==> src/rtl/program_counter_pkg.sv <==
// Shared definitions for the program counter and its ALU.
// Optional feature macro: ALU_FLAGS_EN (adds ALU_CARRY / ALU_OVF outputs).
package program_counter_pkg;

    localparam int DEFAULT_WIDTH = 16;
    localparam int SHAMT_W       = 4;

    // ALU operation encodings carried on ALU_OP.
    typedef enum logic [2:0] {
        ALU_ADD = 3'd0,
        ALU_SUB = 3'd1,
        ALU_AND = 3'd2,
        ALU_OR  = 3'd3,
        ALU_XOR = 3'd4,
        ALU_SLT = 3'd5,
        ALU_SLL = 3'd6,
        ALU_SRL = 3'd7
    } alu_op_e;

endpackage

==> src/rtl/program_counter_alu.sv <==
// Combinational ALU feeding the program counter's next value.
// Optional feature macro: ALU_FLAGS_EN (carry / signed-overflow outputs).
module alu
    import program_counter_pkg::*;
#(
    parameter int WIDTH = DEFAULT_WIDTH
) (
    input  logic [WIDTH-1:0] SRCA,
    input  logic [WIDTH-1:0] SRCB,
    input  logic [2:0]       ALU_OP,
`ifdef ALU_FLAGS_EN
    output logic             ALU_CARRY,
    output logic             ALU_OVF,
`endif
    output logic [WIDTH-1:0] ALU_OUT,
    output logic             ALU_ZERO
);

    alu_op_e              op_s;
    logic [SHAMT_W-1:0]   shamt_s;
    logic [WIDTH-1:0]     result_s;

    assign op_s    = alu_op_e'(ALU_OP);
    // Shift distance only ever uses the low four bits of operand B.
    assign shamt_s = SRCB[SHAMT_W-1:0];

    // Select the result of the requested operation.
    always_comb begin
        result_s = {WIDTH{1'b0}};
        case (op_s)
            ALU_ADD: result_s = SRCA + SRCB;
            ALU_SUB: result_s = SRCA - SRCB;
            ALU_AND: result_s = SRCA & SRCB;
            ALU_OR:  result_s = SRCA | SRCB;
            ALU_XOR: result_s = SRCA ^ SRCB;
            ALU_SLT: result_s = ($signed(SRCA) < $signed(SRCB)) ?
                                {{(WIDTH-1){1'b0}}, 1'b1} : {WIDTH{1'b0}};
            ALU_SLL: result_s = SRCA << shamt_s;
            ALU_SRL: result_s = SRCA >> shamt_s;
            default: result_s = {WIDTH{1'b0}};
        endcase
    end

    assign ALU_OUT  = result_s;
    assign ALU_ZERO = (result_s == {WIDTH{1'b0}});

`ifdef ALU_FLAGS_EN
    logic [WIDTH:0] sum_s;
    logic [WIDTH:0] diff_s;

    // Extended-width add and A + ~B + 1 subtract expose carry / no-borrow.
    assign sum_s  = {1'b0, SRCA} + {1'b0, SRCB};
    assign diff_s = {1'b0, SRCA} + {1'b0, ~SRCB} + {{WIDTH{1'b0}}, 1'b1};

    // Flags are meaningful only for ADD and SUB; zero for every other op.
    always_comb begin
        ALU_CARRY = 1'b0;
        ALU_OVF   = 1'b0;
        case (op_s)
            ALU_ADD: begin
                ALU_CARRY = sum_s[WIDTH];
                ALU_OVF   = (SRCA[WIDTH-1] == SRCB[WIDTH-1]) &&
                            (sum_s[WIDTH-1] != SRCA[WIDTH-1]);
            end
            ALU_SUB: begin
                ALU_CARRY = diff_s[WIDTH];
                ALU_OVF   = (SRCA[WIDTH-1] != SRCB[WIDTH-1]) &&
                            (diff_s[WIDTH-1] != SRCA[WIDTH-1]);
            end
            default: begin
                ALU_CARRY = 1'b0;
                ALU_OVF   = 1'b0;
            end
        endcase
    end
`endif

endmodule

==> src/rtl/program_counter.sv <==
// Program counter register loaded from the ALU result.
// Optional feature macro: ALU_FLAGS_EN (passes ALU_CARRY / ALU_OVF through).
module program_counter
    import program_counter_pkg::*;
#(
    parameter int               WIDTH        = DEFAULT_WIDTH,
    parameter logic [WIDTH-1:0] RESET_VECTOR = {WIDTH{1'b0}}
) (
    input  logic             CLOCK,
    input  logic             PC_RESET,
    input  logic             PC_EN,
    input  logic [WIDTH-1:0] SRCA,
    input  logic [WIDTH-1:0] SRCB,
    input  logic [2:0]       ALU_OP,
    output logic [WIDTH-1:0] ALU_OUT,
    output logic             ALU_ZERO,
`ifdef ALU_FLAGS_EN
    output logic             ALU_CARRY,
    output logic             ALU_OVF,
`endif
    output logic [WIDTH-1:0] PC_OUT
);

    logic [WIDTH-1:0] alu_out_s;
    logic [WIDTH-1:0] pc_d;
    logic [WIDTH-1:0] pc_q;

    alu #(
        .WIDTH (WIDTH)
    ) u_alu (
        .SRCA      (SRCA),
        .SRCB      (SRCB),
        .ALU_OP    (ALU_OP),
`ifdef ALU_FLAGS_EN
        .ALU_CARRY (ALU_CARRY),
        .ALU_OVF   (ALU_OVF),
`endif
        .ALU_OUT   (alu_out_s),
        .ALU_ZERO  (ALU_ZERO)
    );

    assign ALU_OUT = alu_out_s;

    // Next PC: take the ALU result when enabled, otherwise hold.
    always_comb begin
        pc_d = pc_q;
        if (PC_EN) begin
            pc_d = alu_out_s;
        end else begin
            pc_d = pc_q;
        end
    end

    // PC register; synchronous reset wins over any pending load.
    always_ff @(posedge CLOCK) begin
        if (PC_RESET) begin
            pc_q <= RESET_VECTOR;
        end else begin
            pc_q <= pc_d;
        end
    end

    assign PC_OUT = pc_q;

endmodule

==> config.mk <==
export PLATFORM = asap7
export DESIGN_NAME = program_counter
export DESIGN_NICKNAME = d
export VERILOG_FILES = /design/src/rtl/program_counter_pkg.sv /design/src/rtl/program_counter_alu.sv /design/src/rtl/program_counter.sv
export SDC_FILE = /design/constraint.sdc
export NUM_CORES = 1
export LEC_CHECK = 0
export BUFFER_PORTS_ARGS = -buffer_cell BUFx4_ASAP7_75t_R
export CAP_MARGIN = 10
export CORE_ASPECT_RATIO = 0.7
export CORE_MARGIN = 1.5
export CORE_UTILIZATION = 55
export CORNER = BC
export CTS_BUF_LIST = BUFx4_ASAP7_75t_R BUFx8_ASAP7_75t_R
export DETAILED_ROUTE_END_ITERATION = 8
export PLACE_DENSITY = 0.81
export REMOVE_ABC_BUFFERS = 1
export SLEW_MARGIN = 5
export SYNTH_ARGS = -nofsm -noshare
export SYNTH_HDL_FRONTEND = slang
export SYNTH_SLANG_ARGS = --single-unit
==> constraint.sdc <==
# times in ps, capacitances in fF
create_clock -name CLOCK -period 328 [get_ports CLOCK]
set_input_delay 32.8 -clock CLOCK [delete_from_list [all_inputs] [get_ports CLOCK]]
set_output_delay 32.8 -clock CLOCK [all_outputs]
set_load 2 [all_outputs]
==> results of run 1 <==
## layout make-up
| cell class | count | area [sq um] | area share |
|---|---|---|---|
| multi-input cells | 542 | 61.7 | 0.671 |
| clock buffers | 4 | 0.481 | 0.00523 |
| well taps | 70 | 2.04 | 0.0222 |
| inverters | 79 | 3.57 | 0.0388 |
| repair buffers | 200 | 19.5 | 0.212 |
| flip-flops and latches | 16 | 4.67 | 0.0507 |
## Yosys cell counts, types with 8 or more instances
cell      number
OR4x1         14
OA21x2        41
AOI21x1       13
DFFHQNx1      16
XNOR2x2       17
NOR2x1        18
AND2x2        41
NAND2x1       59
BUFx3          9
AND3x1        22
XOR2x2        11
OR2x2         17
AO21x1        56
OR3x1         35
AO211x2        8
MAJx2         24
OA211x2       76
BUFx2         40
INVx1         75
## layer usage
| metal | part of all wire | vias to the layer above | wire length (microns) |
|---|---|---|---|
| M1 | - | 2833 | - |
| M3 | 0.47 | 742 | 1070 |
| M7 | 0 | - | 0 |
| M6 | 0.0013 | 0 | 3 |
| M4 | 0.17 | 64 | 383 |
| M5 | 0.021 | 2 | 48 |
| M2 | 0.34 | 3994 | 761 |
## stage by stage
| step | cells | total power, mW |
|---|---|---|
| after global placement | 901 | 0.561 |
| final | 911 | 0.644 |
| after CTS | 907 | 0.632 |
| after global routing | 911 | 0.661 |
| after floorplan | 637 | 0.383 |
| after detailed placement | 901 | 0.567 |
## what timing repair did
item	in CTS	in global routing
endpoints found under the setup margin	9	9
pin swaps	21	12
setup buffers	2	5
gates resized for setup	21	4
## kinds of logic (layout without fill, tap and decap cells)
family                   after synthesis  after routing  synth area share
XOR/XNOR                              28             28            0.0602
AND/OR/NAND/NOR                      224            224             0.273
flip-flops                            16             16            0.0626
AO/OA/AOI/OAI                        263            263             0.443
buffers and inverters                134            283             0.111
adder cells (fa/ha/maj)               27             27            0.0504
## where the power goes
part           internal (mW)  switching, mW  total [mW]  leakage (nW)
clock                 0.0355         0.0230      0.0586         0.381
sequential            0.0818        0.00284      0.0846          2.57
combinational          0.266          0.234       0.500          60.3
total                  0.384          0.260       0.644          63.3
## worst register-to-register path, stage delays in order, from the launching register on
cell	delay [ps]
DFFHQNx1	41
NAND2x1	10
OA211x2	22
## cell usage in the layout, fill, tap and decap left out, types with 8 or more instances in the layout
cell,instances
INVx1,72
BUFx3,119
BUFx4,66
OA21x2,41
XNOR2x2,17
BUFx6f,15
OR3x1,35
NAND2x1,59
AOI21x1,13
OA211x2,76
OR2x2,17
AO21x1,55
AND2x2,41
AND3x1,21
XOR2x2,11
AO211x2,8
OR4x1,14
MAJx2,24
DFFHQNx1,16
NOR2x1,18
## how the worst min path moves through the flow
stage                            startpoint  depth (start not counted)                 endpoint  slack [ps]
detailed placement  PC_OUT[12]$_SDFFE_PP0P_                          2  PC_OUT[12]$_SDFFE_PP0P_          47
floorplan                          PC_RESET                          1  PC_OUT[14]$_SDFFE_PP0P_          28
CTS                                PC_RESET                          2  PC_OUT[14]$_SDFFE_PP0P_           7
finish                             PC_RESET                          2  PC_OUT[14]$_SDFFE_PP0P_           7
global placement    PC_OUT[12]$_SDFFE_PP0P_                          2  PC_OUT[12]$_SDFFE_PP0P_          45
global route                       PC_RESET                          2  PC_OUT[14]$_SDFFE_PP0P_           7
==> impl_metrics.json, run 1 <==
{
  "status": "complete, but fails checks",
  "failed_checks": "setup timing",
  "vias": 7635,
  "end_kind": "output pin",
  "finalWirelength_microns": 2270,
  "max_stage_delay_ps": 36,
  "cp_top_family": "simple AND/OR/NAND/NOR gates",
  "post_dp_cell_area_sq_um": 90.3,
  "cp_num_buf_inv": 4,
  "fin_tns_setup_ps": -130,
  "synth.top_cell.area_share": 0.119,
  "maxSlewViolCount": 0,
  "rows": 35,
  "ys.warnings.count": 1,
  "drt-pass1-iter-count": 4,
  "m4_usage": 0.0350,
  "globalplace.congestion": 0.627,
  "clk_latency_ps": 37,
  "finClkSkew_ps": 0,
  "cp-startpoint": "SRCB[0]",
  "ys_ff_latch": 16,
  "r2r-end": "PC_OUT[5]$_SDFFE_PP0P_",
  "nNetsFinal": 883,
  "hold_buffers": 0,
  "n_antenna_cell": 0,
  "vias_per_cell": 8.38,
  "crit_slowest_cell": "AND5x1",
  "die_w_microns": 16.9,
  "avgSynthCellArea_sq_um": 0.108,
  "setup_viol": 7,
  "crit_end": "ALU_ZERO",
  "cts_root_buf": "BUFx4",
  "synthTopCellsByArea": "OA211x2 (12%), NAND2x1 (6.9%), AO21x1 (6.6%)",
  "cp.required_ps": 295,
  "drv_cap": 0,
  "p_leak_nw": 63.3,
  "start_util": 0.569,
  "ios": 71,
  "final_util": 0.702,
  "cts.htree.levels": 1,
  "critPathMaxFanout": 24,
  "peakVddDrop_mv": 2.76,
  "ys_seq_area_frac": 0.0626,
  "fin_area_sq_um": 92.0,
  "max_freq_ghz": 2.75,
  "critical_path.most_common_cell": "AND5x1",
  "path_clk_slew_ps": 14,
  "drtAntennaViolNets": 0,
  "timing.hold.ws_ps": 7.42,
  "drcViolationCount": 0,
  "top_usage_layer": "M2",
  "synth_cells": 692,
  "fillers": 695,
  "core-area_sq_um": 131,
  "relSlewSlack": 0.789,
  "period_needed_ps": 363,
  "die_area_sq_um": 216,
  "power_density_nw_per_um2": 6990,
  "drtIter0Drc": 242,
  "cts_tree": "done",
  "finalHoldViolCount": 0,
  "worst_slew_pin_slew_ps": 67.5,
  "numCtsBuffers": 3,
  "finalCritPeriodShare": 1.11,
  "worstSetupPathType": "primary input to output pin",
  "largest_register_ffs": 16,
  "setup.worst_path.start_class": "primary input",
  "yosysUniqueCellTypes": 46,
  "worst-path-stages": 13,
  "grt_setup_unrepaired": "yes",
  "worst_ep_arrival_time_ps": 331,
  "grt_pass1_wl_microns": 3420,
  "grt_usage": 0.121,
  "syn_area_sq_um": 74.6,
  "overflow": 0,
  "r2r_slack_ps": 250,
  "crit_chain": "BUFx12f, BUFx3, BUFx6f, NAND2x1, OA211x2, OR3x1, AO21x1, AND5x1, AND4x1, AND5x1, AND5x1, AND4x2, BUFx6f",
  "wire_per_inst_microns": 2.49,
  "clk_path_buf_depth": 2,
  "syn_to_final_growth_pct": 23.4,
  "dp_hpwl_microns": 1900,
  "post-place-ws_ps": -60.1,
  "grt_max_degree": 37,
  "drive_gt1_frac": 0.567,
  "synthArstFlopShare": 0,
  "reg2reg_from": "PC_OUT[5]$_SDFFE_PP0P_",
  "hold_class": "primary input to flip-flop",
  "cts.sinks": 16,
  "use_m3": 0.240,
  "die_h_microns": 12.7,
  "synth.largest_area_cell": "OA211x2",
  "reg2regPathDepth": 2,
  "setup_ws_ps": -35.5,
  "synth_flop_cell": "DFFHQNx1",
  "grt_pass1_vias": 6732,
  "portBuffers": 70,
  "m2_usage": 0.290
}
No activity file was read; power rests on OpenSTA's default activity.
==> run 2: changes to the inputs <==
- ABC_AREA: not set -> 1
- PLACE_DENSITY: 0.81 -> 0.8
==> run 2 against run 1 <==
Effect of this change:
- the flow now finishes without violations
- synthesized cell count grew 24%
- routed wire length shrank 5.6%
- via count shrank 3.9%
- clock-buffer cell count is the same
- non-clock buffer count shrank 97
- sequential power grew 0.7%
- largest power group unchanged
- highest routed layer is now M5
==> impl_metrics.json, run 2 <==
{
  "max_freq_ghz": 3.18,
  "worst_ep_arrival_time_ps": 282,
  "ys_seq_area_frac": 0.0536,
  "grt_pass1_wl_microns": 3330,
  "synth_common_cells": "NAND2x1 (160), AOI21x1 (123), INVx1 (109)",
  "clk_latency_ps": 38,
  "start_util": 0.565,
  "setup.worst_path.start_class": "primary input",
  "fin_tns_setup_ps": 0,
  "avgSynthCellArea_sq_um": 0.102,
  "synth_cells": 855,
  "nNetsFinal": 961,
  "rows": 38,
  "cts_tree": "done",
  "vias": 7336,
  "hold_class": "primary input to flip-flop",
  "p_seq_frac": 0.134,
  "synth.largest_area_cell": "AOI21x1",
  "drt-pass1-iter-count": 4,
  "end_kind": "output pin",
  "grt_pass1_vias": 6382,
  "reg2regPathDepth": 2,
  "reg2reg_from": "PC_OUT[11]$_SDFFE_PP0P_",
  "ys_ff_latch": 16,
  "synthArstFlopShare": 0,
  "clkPwrFrac": 0.095,
  "drtAntennaViolNets": 0,
  "peakVddDrop_mv": 1.94,
  "grt_setup_unrepaired": "no",
  "finClkSkew_ps": 0,
  "synth.top_cell.area_share": 0.165,
  "synthTopCellsByArea": "AOI21x1 (16%), NAND2x1 (16%), OAI21x1 (10%)",
  "internal-power_mw": 0.311,
  "cp-startpoint": "SRCB[1]",
  "core-area_sq_um": 154,
  "power_mw": 0.638,
  "worstSetupPathType": "primary input to output pin",
  "crit_end": "ALU_ZERO",
  "numCtsBuffers": 3,
  "setup_viol": 0,
  "die_area_sq_um": 244,
  "vias_per_cell": 7.37,
  "syn_area_sq_um": 87.0,
  "die_w_microns": 18.0,
  "m4_length_microns": 346,
  "portBuffers": 70,
  "final_common_cell": "NAND2x1",
  "p_comb_frac": 0.771,
  "power_density_nw_per_um2": 6620,
  "dp_hpwl_microns": 1880,
  "yosysUniqueCellTypes": 41,
  "grt_usage": 0.106,
  "finalHoldViolCount": 0,
  "r2r-end": "PC_OUT[11]$_SDFFE_PP0P_",
  "path_clk_slew_ps": 15,
  "die_h_microns": 13.5,
  "switchingPower_mw": 0.327,
  "drv_cap": 0,
  "cp.required_ps": 295,
  "ys.warnings.count": 1,
  "yosysMostFrequentCell": "NAND2x1",
  "register_area_sq_um": 4.67,
  "p_leak_nw": 61.7,
  "clk_path_buf_depth": 2,
  "period_needed_ps": 315,
  "status": "completed",
  "critPathMaxFanout": 7,
  "hold_buffers": 0,
  "multi_input_area_sq_um": 72.9,
  "finalCritPeriodShare": 0.959,
  "finalWirelength_microns": 2140,
  "ios": 71,
  "switching_share": 0.513,
  "cts.sinks": 16,
  "cts.htree.levels": 1,
  "final_cell_mix": "NAND2x1 (159), AOI21x1 (123), INVx1 (108)",
  "wire_per_inst_microns": 2.15,
  "drtIter0Drc": 108,
  "maxSlewViolCount": 0,
  "fillers": 855,
  "overflow": 0,
  "grt_max_degree": 32,
  "cts_root_buf": "BUFx4",
  "r2r_slack_ps": 250,
  "worst_slew_pin_slew_ps": 137,
  "relSlewSlack": 0.572,
  "routed-wl-m3_microns": 872,
  "drive_gt1_frac": 0.254,
  "syn_to_final_growth_pct": 10.8,
  "wl_m2_microns": 875,
  "largest_register_ffs": 16,
  "drcViolationCount": 0,
  "synth_flop_cell": "DFFHQNx1",
  "n_antenna_cell": 0,
  "globalplace.congestion": 0.631
}
[run 2: worst min-delay path by stage]
stage | end | cells past startpoint | from
detailed placement | PC_OUT[4]$_SDFFE_PP0P_ | 2 | PC_OUT[4]$_SDFFE_PP0P_
finish | PC_OUT[10]$_SDFFE_PP0P_ | 2 | PC_EN
global route | PC_OUT[4]$_SDFFE_PP0P_ | 2 | PC_EN
CTS | PC_OUT[10]$_SDFFE_PP0P_ | 2 | PC_EN
global placement | PC_OUT[6]$_SDFFE_PP0P_ | 2 | PC_OUT[6]$_SDFFE_PP0P_
floorplan | PC_OUT[10]$_SDFFE_PP0P_ | 1 | PC_EN
[run 2: stage by stage]
step           setup slack, ps   util  instance area, sq um  hold WS, ps  instances
3_5_place_dp             -2.54  0.620                  95.5         45.0        989
3_3_place_gp             0.186  0.620                  95.5         45.0        989
2_1_floorplan             4.23      -                  83.1         28.6        812
5_1_grt                   1.55  0.626                  96.4         13.8        995
4_1_cts                  0.573  0.625                  96.2         14.8        995
6_report                  13.4  0.626                  96.4         14.6        995
[run 2: power groups by stage]
stage | Clock (mW) | Sequential, mW | Combinational [mW]
6_report | 0.0608 | 0.0852 | 0.492
2_1_floorplan | 0 | 0.0872 | 0.356
3_3_place_gp | 0 | 0.0874 | 0.485
3_5_place_dp | 0 | 0.0876 | 0.488
4_1_cts | 0.0603 | 0.0853 | 0.491
5_1_grt | 0.0634 | 0.0855 | 0.511
[run 2: layout make-up]
class                      count  area share
tap                           76      0.0230
timing repair buffer         103       0.109
multi-input combinational    675       0.757
clock buffer                   4     0.00499
sequential                    16      0.0484
inverter                     121      0.0578
[run 2: per-layer routing]
layer  global-route usage  up-vias  part of all wire
M2                  0.290     3878              0.41
M1                      -     2872                 -
M6                      0        0                 0
M5                 0.0130        0             0.021
M7                      0        -                 0
M3                  0.181      539              0.41
M4                 0.0339       47              0.16
[run 2: repair_timing]
action	CTS	global route
resized for setup	2	7
endpoints found under the setup margin	1	2
setup buffers	2	0
pin swaps	22	13
[run 2: kinds of logic (layout without fill, tap and decap cells)]
logic type	Yosys count	count (layout)	share of synthesized area
xor gates and xnor gates	33	33	0.0612
buffers and inverters	164	228	0.109
and+or+nand+nor	353	353	0.396
adders and majority gates	4	4	0.00855
DFF	16	16	0.0536
AOI/OAI and AO/OA	285	285	0.372
[run 2: worst max-delay path, cell delays in order]
cell and delay (ps):
BUFx4 22, FAx1 20, INVx1 15, FAx1 23, INVx1 11, NAND2x1 14
AOI21x1 12, XOR2x2 27, NAND2x1 8, NAND3x1 14, NOR2x1 13, NAND2x1 13
NOR2x1 9, NAND2x1 17, NOR3x2 14, BUFx6f 15
